==> src/rtl/neural_network_dense_layer.sv <==
// rtl/neural_network_dense_layer.sv - fully-connected layer: fetch activations, MAC, bias, ReLU, saturate
// One neuron per pass: FETCH streams N_IN reads, DRAIN absorbs the last returned word, ACT finalises.
module neural_network_dense_layer #(
    parameter int N_IN  = 2,
    parameter int N_OUT = 2,
    parameter int DW    = 8,
    parameter int FRAC  = 4,
    parameter int IAW   = 1,
    parameter int WAW   = 3
) (
    input  logic                  clk,
    input  logic                  rst,
    input  logic                  req,
    output logic                  in_trig,
    output logic [IAW-1:0]        in_addr,
    input  logic [DW-1:0]         in_data,
    input  logic                  wt_we,
    input  logic [WAW-1:0]        wt_addr,
    input  logic [DW-1:0]         wt_data,
    output logic [N_OUT*DW-1:0]   out_data,
    output logic                  ack_layer
);

    localparam int AW = 2*DW + $clog2(N_IN) + 1;
    localparam int JW = (N_OUT > 1) ? $clog2(N_OUT) : 1;
    localparam int NW = 1 << WAW;
    localparam logic [DW-1:0] OMAX = {1'b0, {(DW-1){1'b1}}};

    typedef enum logic [2:0] {IDLE, FETCH, DRAIN, ACT, DONE} state_t;

    state_t                   state_q, state_d;
    logic [IAW-1:0]           i_q, i_d;
    logic [JW-1:0]            j_q, j_d;
    logic                     rd_v_q;
    logic [IAW-1:0]           rd_idx_q;
    logic signed [AW-1:0]     acc_q, acc_d;
    logic [N_OUT*DW-1:0]      out_q, out_d;
    logic                     armed_q, armed_d;

    logic [DW-1:0]            wt_mem [NW];
    logic [WAW-1:0]           w_idx, b_idx;
    logic signed [2*DW-1:0]   prod;
    logic signed [AW-1:0]     shifted, y;
    logic [DW-1:0]            bias, act_val;

    always_ff @(posedge clk or negedge rst) begin
        if (!rst) begin
            state_q  <= IDLE;
            i_q      <= '0;
            j_q      <= '0;
            rd_v_q   <= 1'b0;
            rd_idx_q <= '0;
            acc_q    <= '0;
            out_q    <= '0;
            armed_q  <= 1'b1;
        end else begin
            state_q  <= state_d;
            i_q      <= i_d;
            j_q      <= j_d;
            rd_v_q   <= in_trig;
            rd_idx_q <= i_q;
            acc_q    <= acc_d;
            out_q    <= out_d;
            armed_q  <= armed_d;
        end
    end

    // Store is frozen for the whole run so every neuron sees one consistent weight set.
    always_ff @(posedge clk) begin
        if (wt_we && (state_q == IDLE || state_q == DONE)) begin
            wt_mem[wt_addr] <= wt_data;
        end
    end

    always_comb begin
        state_d = state_q;
        case (state_q)
            IDLE:    if (req && armed_q) state_d = FETCH;
            FETCH:   if (i_q == IAW'(N_IN-1)) state_d = DRAIN;
            DRAIN:   state_d = ACT;
            ACT:     state_d = (j_q == JW'(N_OUT-1)) ? DONE : FETCH;
            DONE:    if (!req) state_d = IDLE;
            default: state_d = IDLE;
        endcase
    end

    always_comb begin
        in_trig   = (state_q == FETCH);
        ack_layer = (state_q == DONE);
        in_addr   = i_q;
        out_data  = out_q;
    end

    assign w_idx   = WAW'(j_q) * WAW'(N_IN) + WAW'(rd_idx_q);
    assign b_idx   = WAW'(N_OUT*N_IN) + WAW'(j_q);
    assign prod    = $signed(in_data) * $signed(wt_mem[w_idx]);
    assign bias    = wt_mem[b_idx];
    assign shifted = acc_q >>> FRAC;
    assign y       = shifted + $signed({{(AW-DW){bias[DW-1]}}, bias});

    // y is non-negative past the ReLU test, so any set bit at or above DW-1 means overflow.
    always_comb begin
        if (y[AW-1])               act_val = '0;
        else if (|y[AW-2:DW-1])    act_val = OMAX;
        else                       act_val = y[DW-1:0];
    end

    always_comb begin
        i_d     = i_q;
        j_d     = j_q;
        acc_d   = acc_q;
        out_d   = out_q;
        armed_d = armed_q | ~req;
        if (state_q == IDLE && state_d == FETCH) armed_d = 1'b0;
        if (state_d == FETCH && state_q != FETCH) i_d = '0;
        else if (state_q == FETCH && state_d == FETCH) i_d = i_q + IAW'(1);
        if (rd_v_q) acc_d = acc_q + $signed({{(AW-2*DW){prod[2*DW-1]}}, prod});
        if (state_q == ACT) begin
            out_d[int'(j_q)*DW +: DW] = act_val;
            acc_d = '0;
            j_d   = (j_q == JW'(N_OUT-1)) ? '0 : j_q + JW'(1);
        end
    end

endmodule

==> config.mk <==
export PLATFORM = asap7
export DESIGN_NAME = neural_network_dense_layer
export DESIGN_NICKNAME = d
export VERILOG_FILES = /design/src/rtl/neural_network_dense_layer.sv
export SDC_FILE = /design/constraint.sdc
export NUM_CORES = 1
export LEC_CHECK = 0
export ABC_CLOCK_PERIOD_IN_PS = 2660
export BUFFER_PORTS_ARGS = -buffer_cell BUFx4_ASAP7_75t_R
export CORE_MARGIN = 1
export CORE_UTILIZATION = 35
export CORNER = TC
export CTS_CLUSTER_SIZE = 40
export DETAILED_ROUTE_END_ITERATION = 12
export PLACE_DENSITY_LB_ADDON = 0.1
export SLEW_MARGIN = 0
export SYNTH_ARGS = -nofsm -noshare
export SYNTH_HDL_FRONTEND = slang
export SYNTH_SLANG_ARGS = --single-unit
==> constraint.sdc <==
# times in ps, capacitances in fF
create_clock -name clk -period 2660 [get_ports clk]
set_clock_uncertainty 5 [all_clocks]
set_input_delay 798 -clock clk [delete_from_list [all_inputs] [get_ports clk]]
set_output_delay 798 -clock clk [all_outputs]
set_load 1 [all_outputs]
==> flow_metrics.env, run 1 <==
export IMPL_ys_seq_elements=88
export IMPL_hold_viol=0
export IMPL_grt_pass1_vias=6514
export IMPL_crit_cells=21
export IMPL_clkTransAtPathRegs_ps=31
export IMPL_r2r_setup_slack_ps=1594
export IMPL_cpPeakStageDelay_ps=68
export IMPL_critPathCaptureType="flop"
export IMPL_required_ps=2704
export IMPL_min_delay_path_depth=1
export IMPL_hold_path_class="flop to flop"
export IMPL_yosys_warnings=1
export IMPL_wl_m4_um=86
export IMPL_numCtsBuffers=9
export IMPL_area_delta_synth_final_pct=7.24
export IMPL_rows=65
export IMPL_synthTopCellsByArea="DFFASRHQNx1, DFFHQNx1, FAx1"
export IMPL_synth_simple_area_share_pct=20.7
export IMPL_numClockSinks=88
export IMPL_drcViolationCount=0
export IMPL_period_share_pct=54.0
export IMPL_setup_viol=0
export IMPL_clock_path_buffers=2
export IMPL_worst_pin_slew_ps=171
export IMPL_rsz0062_at_grt="false"
export IMPL_clockRootBuffer="BUFx4"
export IMPL_layout_min_cycle_time_ps=1436
export IMPL_path_cells="BUFx4, NAND2x1, FAx1, FAx1, XNOR2x2, FAx1, OR2x2, OR2x2, INVx1, NOR2x1, FAx1, INVx1, FAx1, OA211x2, OR4x1, OAI21x1, AO21x1, OA21x2, OAI21x1, XNOR2x1, OA211x2"
export IMPL_synth_top_area_share_pct=13.7
export IMPL_postCtsSetupRepairBufs=0
export IMPL_setup_ws_ps=1224
export IMPL_seq_area_frac_synth_pct=26.3
export IMPL_synth_cell_type_count=41
export IMPL_yosys_area_top_type="DFFASRHQNx1"
export IMPL_routedLengthm2_um=976
export IMPL_yosys_area_share_adder_pct=14.6
export IMPL_antennaDiodeCount=0
export IMPL_post_drt_wl_per_cell_um=2.01
export IMPL_max_freq_mhz=697
export IMPL_worstPathBufferInverterCount=3
export IMPL_gp_congestion=0.548
export IMPL_synth_most_common_cell="INVx1"
export IMPL_clk_latency_ps=68
export IMPL_synth_avg_cell_area_um2=0.126
export IMPL_slew_headroom_pct=46.5
export IMPL_start_util_pct=35.6
export IMPL_cp_common_cell="FAx1"
export IMPL_async_flop_share_pct=45.5
export IMPL_m3_length_um=1030
export IMPL_grt_pass1_wl_um=3440
export IMPL_placed_cells=1042
export IMPL_fp_dieH_um=19.8
export IMPL_core_area_um2=311
export IMPL_port_buffer_count=39
export IMPL_cpLargestDelayFamily="adder cells"
export IMPL_nNetsFinal=1011
export IMPL_htreeDepth=3
export IMPL_grt_ovfl_total=0
export IMPL_final_cells=1058
export IMPL_first_iter_violations=152
export IMPL_synth_compound_area_share_pct=16.1
export IMPL_grt_start_max_net_pins=41
export IMPL_worstRegToRegCells=23
export IMPL_synth_xor_area_share_pct=13.4
export IMPL_drt_total_wl_um=2130
export IMPL_synth_comb_area_leader="simple AND/OR/NAND/NOR gates"
export IMPL_cts_tree="built"
export IMPL_crit_path_start_kind="input port"
export IMPL_path_class="input port to flop"
export IMPL_drive_gt1_share_pct=33.9
export IMPL_drv_slew=0
export IMPL_synth_area_um2=111
export IMPL_vias=6809
export IMPL_num_io_pins=42
export IMPL_yosys_top_cells_count="INVx1, NAND2x1, AO21x1, XNOR2x2, FAx1"
export IMPL_cap_violations=0
export IMPL_viasPerCell=6.44
export IMPL_slowest_stage="FAx1"
export IMPL_grt_use_total_pct=6.94
export IMPL_cts_resized=0
export IMPL_syn_inst=881
export IMPL_synthFlopType="DFFHQNx1"
export IMPL_cp_arrival_ps=1479
export IMPL_outcome="complete, no violations"
export IMPL_dr_pass1_iters=6
export IMPL_die_area_um2=392
export IMPL_place_ws_ps=1148
export IMPL_detail_route_antenna_nets=0
export IMPL_setup_tns_ps=0
export IMPL_fp_dieW_um=19.8
export IMPL_postCtsHoldBufs=0
export IMPL_crit_fanout=8
export IMPL_hpwlAfterDp_um=1690
[cells by family after synthesis]
family                   after synthesis
AO/OA/AOI/OAI                        172
XOR/XNOR                              92
adder cells (fa/ha/maj)               87
buffers and inverters                183
flip-flops                            88
other                                  2
AND/OR/NAND/NOR                      257
[state kept, by name, indices dropped and copies added, names as in the netlist]
name,flops
in_addr,1
out_data,14
wt_mem,48
armed_q,1
acc_q,18
rd_v_q,1
rd_idx_q,1
j_q,1
state_q,3
[cells in the final DEF, fill, tap and decap left out, types with 8 or more instances in the layout]
master       instances
OAI21x1              9
DFFHQNx1            48
OR2x2               20
FAx1                65
INVx1              133
MAJx2               22
TIEHIx1             40
AND2x2              58
XNOR2x2             68
XNOR2x1              8
OA21x2              49
AO21x1              68
AND3x1              19
OA211x2             20
NOR2x1              63
XOR2x2              16
AOI21x1             10
DFFASRHQNx1         40
NAND2x1             74
BUFx4               48
[through the flow]
step	cell area (um^2)	hold slack, ps	utilization (%)
2_1_floorplan	113	49.4	-
3_3_place_gp	117	52.3	37.5
5_1_grt	119	51.6	38.2
3_5_place_dp	117	52.1	37.5
4_1_cts	119	50.5	38.2
6_report	119	49.8	38.2
[worst register-to-register path, delay by kind of cell (launching register included)]
| kind | cells | stage delay (ps) |
|---|---|---|
| XOR/XNOR | 2 | 72 |
| adder cells (fa/ha/maj) | 5 | 264 |
| AO/OA/AOI/OAI | 8 | 287 |
| buffers and inverters | 3 | 152 |
| flip-flops | 1 | 132 |
| AND/OR/NAND/NOR | 5 | 141 |
[final cells by class]
class                           count  area (um^2)
Sequential cell                    88         29.2
Clock inverter                      4        0.379
Tap cell                          130         3.79
Clock buffer                       12         1.87
Inverter                          134         5.90
Multi-Input combinational cell    608         71.8
Tie cell                           42         1.84
Timing Repair Buffer               40         4.07
Fill cell                        1650          192
[worst paths after layout]
path	start	endpoint
worst max-delay path	in_data[5]	acc_q[17]
worst min-delay path	armed_q	armed_q
worst max register to register	j_q	acc_q[17]
worst min register to register	armed_q	armed_q
max in group asynchronous	rst	armed_q
min in group asynchronous	rst	acc_q[16]
[per-layer routing]
| metal | vias to the layer above | track usage (%) | part of all wire (%) |
|---|---|---|---|
| M1 | 2655 | - | - |
| M4 | 32 | 1.48 | 4.0 |
| M3 | 185 | 13.6 | 48 |
| M6 | 0 | 0 | 0 |
| M5 | 0 | 1.12 | 1.7 |
| M7 | - | 0 | 0 |
| M2 | 3937 | 17.5 | 46 |
Power of run 1 is not shown: default switching activity piles up to over one toggle a cycle in this logic, so the estimate is an artifact.
==> run 2: changes to the inputs <==
--- a/config.mk
+++ b/config.mk
@@ -5,7 +5,8 @@
 export SDC_FILE = /design/constraint.sdc
 export NUM_CORES = 1
 export LEC_CHECK = 0
-export ABC_CLOCK_PERIOD_IN_PS = 2660
+export ABC_AREA = 1
+export ABC_CLOCK_PERIOD_IN_PS = 1500
 export BUFFER_PORTS_ARGS = -buffer_cell BUFx4_ASAP7_75t_R
 export CORE_MARGIN = 1
 export CORE_UTILIZATION = 35
==> constraint.sdc (replaced) <==
# times in ps, capacitances in fF
create_clock -name clk -period 1500 [get_ports clk]
set_clock_uncertainty 5 [all_clocks]
set_input_delay 450 -clock clk [delete_from_list [all_inputs] [get_ports clk]]
set_output_delay 450 -clock clk [all_outputs]
set_load 1 [all_outputs]
==> run 2 against run 1 <==
  * Critical path depth is 6 higher
  * Core utilization is 0.11 points lower
  * Synthesized cell count is 5.3% higher
  * Highest routed layer unchanged
  * Non-clock buffer count is 1 lower
  * First-iteration DRC count is 20% lower
  * Register-to-register slack worse by 1100 ps
  * Die area is 1.7% higher
  * Count of clock-buffer cells in the layout stayed put
  * Synthesized area is 1.9% higher
==> flow_metrics.env, run 2 <==
export IMPL_worst_pin_slew_ps=220
export IMPL_synth_comb_area_leader="simple AND/OR/NAND/NOR gates"
export IMPL_post_drt_wl_per_cell_um=1.98
export IMPL_cap_violations=0
export IMPL_hold_viol=0
export IMPL_drive_gt1_share_pct=22.8
export IMPL_synthTopCellsByArea="DFFASRHQNx1, DFFHQNx1, FAx1"
export IMPL_outcome="complete, no violations"
export IMPL_seq_area_frac_synth_pct=25.8
export IMPL_multi_input_area_um2=73.1
export IMPL_slowest_stage="FAx1"
export IMPL_crit_path_start_kind="input port"
export IMPL_yosys_warnings=1
export IMPL_synth_cell_type_count=42
export IMPL_vias=7224
export IMPL_yosys_area_share_adder_pct=12.2
export IMPL_ys_seq_elements=88
export IMPL_cpLargestDelayFamily="compound AO/OA/AOI/OAI gates"
export IMPL_crit_fanout=7
export IMPL_dr_pass1_iters=4
export IMPL_hp_start="in_addr"
export IMPL_clk_latency_ps=71
export IMPL_drcViolationCount=0
export IMPL_numCtsBuffers=9
export IMPL_cts_tree="built"
export IMPL_grt_start_max_net_pins=41
export IMPL_drv_slew=0
export IMPL_cp_arrival_ps=1140
export IMPL_die_area_um2=398
export IMPL_synthFlopType="DFFHQNx1"
export IMPL_rows=66
export IMPL_grt_use_total_pct=7.00
export IMPL_grt_ovfl_total=0
export IMPL_synth_area_um2=113
export IMPL_start_util_pct=35.3
export IMPL_final_cell_mix="INVx1, NOR2x1, AO21x1"
export IMPL_synth_xor_area_share_pct=9.44
export IMPL_gp_congestion=0.558
export IMPL_final_common_cell="INVx1"
export IMPL_fillers=1696
export IMPL_synth_avg_cell_area_um2=0.122
export IMPL_synth_top_area_share_pct=13.4
export IMPL_m3_length_um=1180
export IMPL_yosys_top_cells_count="INVx1, NOR2x1, AO21x1, FAx1, AND2x2"
export IMPL_rsz0062_at_grt="false"
export IMPL_syn_inst=928
export IMPL_r2r_start="j_q"
export IMPL_drt_total_wl_um=2220
export IMPL_numClockSinks=88
export IMPL_area_delta_synth_final_pct=7.87
export IMPL_setup_viol=0
export IMPL_synth_simple_area_share_pct=23.0
export IMPL_crit_start="in_data[1]"
export IMPL_postCtsSetupRepairBufs=0
export IMPL_nNetsFinal=1072
export IMPL_seq_area_um2=29.2
export IMPL_grt_pass1_vias=6936
export IMPL_setup_tns_ps=0
export IMPL_regMostFlops="wt_mem"
export IMPL_synth_most_common_cell="INVx1"
export IMPL_cts_resized=0
export IMPL_fp_dieH_um=20.0
export IMPL_hold_path_class="flop to flop"
export IMPL_required_ps=1546
export IMPL_first_iter_violations=122
export IMPL_detail_route_antenna_nets=0
export IMPL_critPathCaptureType="flop"
export IMPL_routedLengthm2_um=904
export IMPL_core_area_um2=319
export IMPL_slew_headroom_pct=31.4
export IMPL_htreeDepth=3
export IMPL_cpPeakStageDelay_ps=72
export IMPL_grt_pass1_wl_um=3560
export IMPL_fp_dieW_um=20.0
export IMPL_synth_compound_area_share_pct=20.1
export IMPL_num_io_pins=42
export IMPL_clkTransAtPathRegs_ps=31
export IMPL_wl_m4_um=84
export IMPL_hpwlAfterDp_um=1810
export IMPL_period_share_pct=72.9
export IMPL_antennaDiodeCount=0
export IMPL_port_buffer_count=39
export IMPL_clock_path_buffers=2
export IMPL_yosys_area_top_type="DFFASRHQNx1"
export IMPL_path_class="input port to flop"
export IMPL_postCtsHoldBufs=0
export IMPL_async_flop_share_pct=45.5
export IMPL_viasPerCell=6.44
export IMPL_clockRootBuffer="BUFx4"
export IMPL_layout_min_cycle_time_ps=1094
export IMPL_cp_common_cell="INVx1"
export IMPL_max_freq_mhz=914
export IMPL_worstPathBufferInverterCount=7
export IMPL_largest_reg_flops=48
[run 2: changes by cell type in the layout (fill, tap and decap cells not counted), moves of 18 or more]
cell / before / now
AO21x1: 68 / 105
AOI21x1: 10 / 45
INVx1: 133 / 164
MAJx2: 22 / 4
NOR2x1: 63 / 111
OA21x2: 49 / 12
OAI21x1: 9 / 30
XNOR2x2: 68 / 6
XOR2x2: 16 / 55
[run 2: path summary, 6_finish.rpt]
path | endpoint | slack (ps) | cells after the start
setup / recovery | acc_q[17] | 406 | 27
hold / removal | rd_idx_q | 50 | 1
setup reg to reg | acc_q[17] | 451 | 27
hold reg to reg | rd_idx_q | 50 | 1
max in group asynchronous | armed_q | 1041 | 1
min in group asynchronous | acc_q[15] | 392 | 1
[run 2: kinds of logic after synthesis]
| logic type | count (synthesis) |
|---|---|
| fa+ha+maj | 69 |
| xor+xnor | 66 |
| buf+inv | 202 |
| compound gates | 220 |
| flops | 88 |
| simple gates | 281 |
| other cells | 2 |
[run 2: cell type report]
type / instances / share of cell area [%]
Tap cell: 132 / 3.16
Timing Repair Buffer: 39 / 3.27
Sequential cell: 88 / 24.0
Inverter: 168 / 6.08
Tie cell: 42 / 1.51
Clock buffer: 12 / 1.45
Multi-Input combinational cell: 636 / 60.0
Clock inverter: 4 / 0.563
[run 2: layer usage]
metal | part of all wire, % | global-route usage (%) | vias up
M7 | 0 | 0 | -
M6 | 0 | 0 | 0
M5 | 2.4 | 1.79 | 0
M4 | 3.8 | 1.32 | 49
M3 | 53 | 15.1 | 191
M2 | 41 | 15.6 | 4168
M1 | - | - | 2816
[run 2: worst reg2reg max path, stage delays in order, from the launching register on]
cell and delay, ps:
DFFASRHQNx1 149, INVx2 94, AO21x1 46, AO21x1 24
NAND2x1 56, AND2x2 47, FAx1 57, FAx1 93
OA21x2 39, FAx1 54, INVx1 25, XOR2x2 33
FAx1 23, INVx1 22, FAx1 25, INVx1 17
NAND2x1 18, AO21x1 21, INVx1 14, AOI21x1 19
INVx1 17, AOI21x1 20, NOR2x1 17, AOI21x1 19
NAND2x1 10, AO22x1 31, AND2x2 25, OAI21x1 12
[run 2: per-stage QoR]
stage	cells	instance area [um^2]	setup WS (ps)	utilization [%]	hold slack (ps)
after floorplan	968	115	375	-	50.2
after global placement	1105	119	332	37.3	52.4
after detailed placement	1105	119	323	37.3	52.4
after CTS	1121	122	402	38.1	49.9
after global routing	1121	122	373	38.1	52.6
final	1121	122	406	38.1	49.6
Power of run 2 is left out for the same reason.
==> run 3: changes to the inputs <==
--- a/config.mk
+++ b/config.mk
@@ -6,7 +6,7 @@
 export NUM_CORES = 1
 export LEC_CHECK = 0
 export ABC_AREA = 1
-export ABC_CLOCK_PERIOD_IN_PS = 1500
+export ABC_CLOCK_PERIOD_IN_PS = 1050
 export BUFFER_PORTS_ARGS = -buffer_cell BUFx4_ASAP7_75t_R
 export CORE_MARGIN = 1
 export CORE_UTILIZATION = 35
==> constraint.sdc (replaced) <==
# times in ps, capacitances in fF
create_clock -name clk -period 1050 [get_ports clk]
set_clock_uncertainty 5 [all_clocks]
set_input_delay 315 -clock clk [delete_from_list [all_inputs] [get_ports clk]]
set_output_delay 315 -clock clk [all_outputs]
set_load 1 [all_outputs]
==> run 3 against run 2 <==
  * Die area is the same
  * Setup slack worse by 300 ps
  * Via count is 1.3% lower
==> flow_metrics.env, run 3 (synthesis results as in run 2) <==
export IMPL_required_ps=1096
export IMPL_largest_reg_flops=48
export IMPL_max_freq_mhz=1060
export IMPL_drcViolationCount=0
export IMPL_detail_route_antenna_nets=0
export IMPL_postCtsSetupRepairBufs=0
export IMPL_seq_area_um2=29.2
export IMPL_hpwlAfterDp_um=1820
export IMPL_nNetsFinal=1080
export IMPL_htreeDepth=3
export IMPL_clock_path_buffers=2
export IMPL_grt_start_max_net_pins=41
export IMPL_clkTransAtPathRegs_ps=30
export IMPL_fp_dieH_um=20.0
export IMPL_crit_path_start_kind="input port"
export IMPL_final_common_cell="INVx1"
export IMPL_die_area_um2=398
export IMPL_regMostFlops="wt_mem"
export IMPL_worstPathBufferInverterCount=8
export IMPL_grt_ovfl_total=0
export IMPL_dr_pass1_iters=4
export IMPL_slowest_stage="FAx1"
export IMPL_viasPerCell=6.32
export IMPL_vias=7130
export IMPL_grt_use_total_pct=7.04
export IMPL_num_io_pins=42
export IMPL_multi_input_area_um2=73.1
export IMPL_cap_violations=0
export IMPL_outcome="complete, no violations"
export IMPL_first_iter_violations=105
export IMPL_rows=66
export IMPL_critPathCaptureType="flop"
export IMPL_layout_min_cycle_time_ps=942
export IMPL_clockRootBuffer="BUFx4"
export IMPL_start_util_pct=35.3
export IMPL_drt_total_wl_um=2230
export IMPL_cp_arrival_ps=988
export IMPL_hold_path_class="flop to flop"
export IMPL_hold_viol=0
export IMPL_grt_pass1_wl_um=3570
export IMPL_setup_tns_ps=0
export IMPL_slew_headroom_pct=33.7
export IMPL_rsz0062_at_grt="false"
export IMPL_drive_gt1_share_pct=23.3
export IMPL_path_class="input port to flop"
export IMPL_clk_latency_ps=70
export IMPL_drv_slew=0
export IMPL_crit_fanout=7
export IMPL_setup_viol=0
export IMPL_cts_tree="built"
export IMPL_fillers=1682
export IMPL_fp_dieW_um=20.0
export IMPL_final_cell_mix="INVx1, NOR2x1, AO21x1"
export IMPL_period_share_pct=89.7
export IMPL_antennaDiodeCount=0
export IMPL_core_area_um2=319
export IMPL_numClockSinks=88
export IMPL_port_buffer_count=39
export IMPL_cpLargestDelayFamily="compound AO/OA/AOI/OAI gates"
export IMPL_postCtsHoldBufs=0
export IMPL_cpPeakStageDelay_ps=50
export IMPL_grt_pass1_vias=6925
export IMPL_cp_common_cell="INVx1"
export IMPL_cts_resized=0
export IMPL_gp_congestion=0.544
export IMPL_numCtsBuffers=9
export IMPL_worst_pin_slew_ps=212
export IMPL_area_delta_synth_final_pct=7.96
export IMPL_post_drt_wl_per_cell_um=1.97
[run 3: changes by cell type in the layout (fill, tap and decap cells not counted)]
cell	before	now
BUFx3	0	8
INVx6	2	0
BUFx10	2	1
BUFx24	1	0
CKINVDCx5p33	0	1
CKINVDCx6p67	1	0
INVx1	164	165
INVx3	0	1
INVx4	0	1
INVx5	1	2
[run 3: worst reg2reg max path, delay by kind of cell, from the launching register on]
kind | cells | stage delay [ps]
AOI/OAI and AO/OA | 9 | 201
DFF | 1 | 71
xor gates and xnor gates | 1 | 33
buffers and inverters | 7 | 170
adders and majority gates | 5 | 229
and+or+nand+nor | 6 | 170
[run 3: worst paths after layout]
kind | startpoint | end | slack, ps | cells after the start
max | in_data[1] | acc_q[17] | 108 | 28
min | armed_q | armed_q | 52 | 1
max reg2reg | rd_idx_q | acc_q[17] | 154 | 28
min reg2reg | armed_q | armed_q | 52 | 1
max in group asynchronous | rst | armed_q | 724 | 1
min in group asynchronous | rst | acc_q[16] | 251 | 1
[run 3: final cells by class]
class	instances	share of cell area (%)
clock buffer	10	0.921
clock inverter	6	0.598
inverter	168	6.08
multi-input combinational	636	60.0
sequential	88	23.9
tap	132	3.16
tie	42	1.51
timing repair buffer	47	3.84
[run 3: stage by stage]
step	hold WS, ps	setup slack [ps]	cell area (um^2)	instances	util, %
3_3_place_gp	52.6	36.0	120	1113	37.6
2_1_floorplan	50.2	59.9	115	968	-
6_report	51.7	108	122	1129	38.1
3_5_place_dp	53.0	29.9	120	1113	37.6
5_1_grt	53.5	76.9	122	1129	38.1
4_1_cts	51.8	109	122	1129	38.1
[run 3: per-layer routing]
metal  GRT usage [%]  wire [um]
M6                 0          0
M4              1.31         75
M3              15.1       1180
M2              15.9        927
M5              1.71         44
M7                 0          0
Power of run 3 is left out for the same reason.
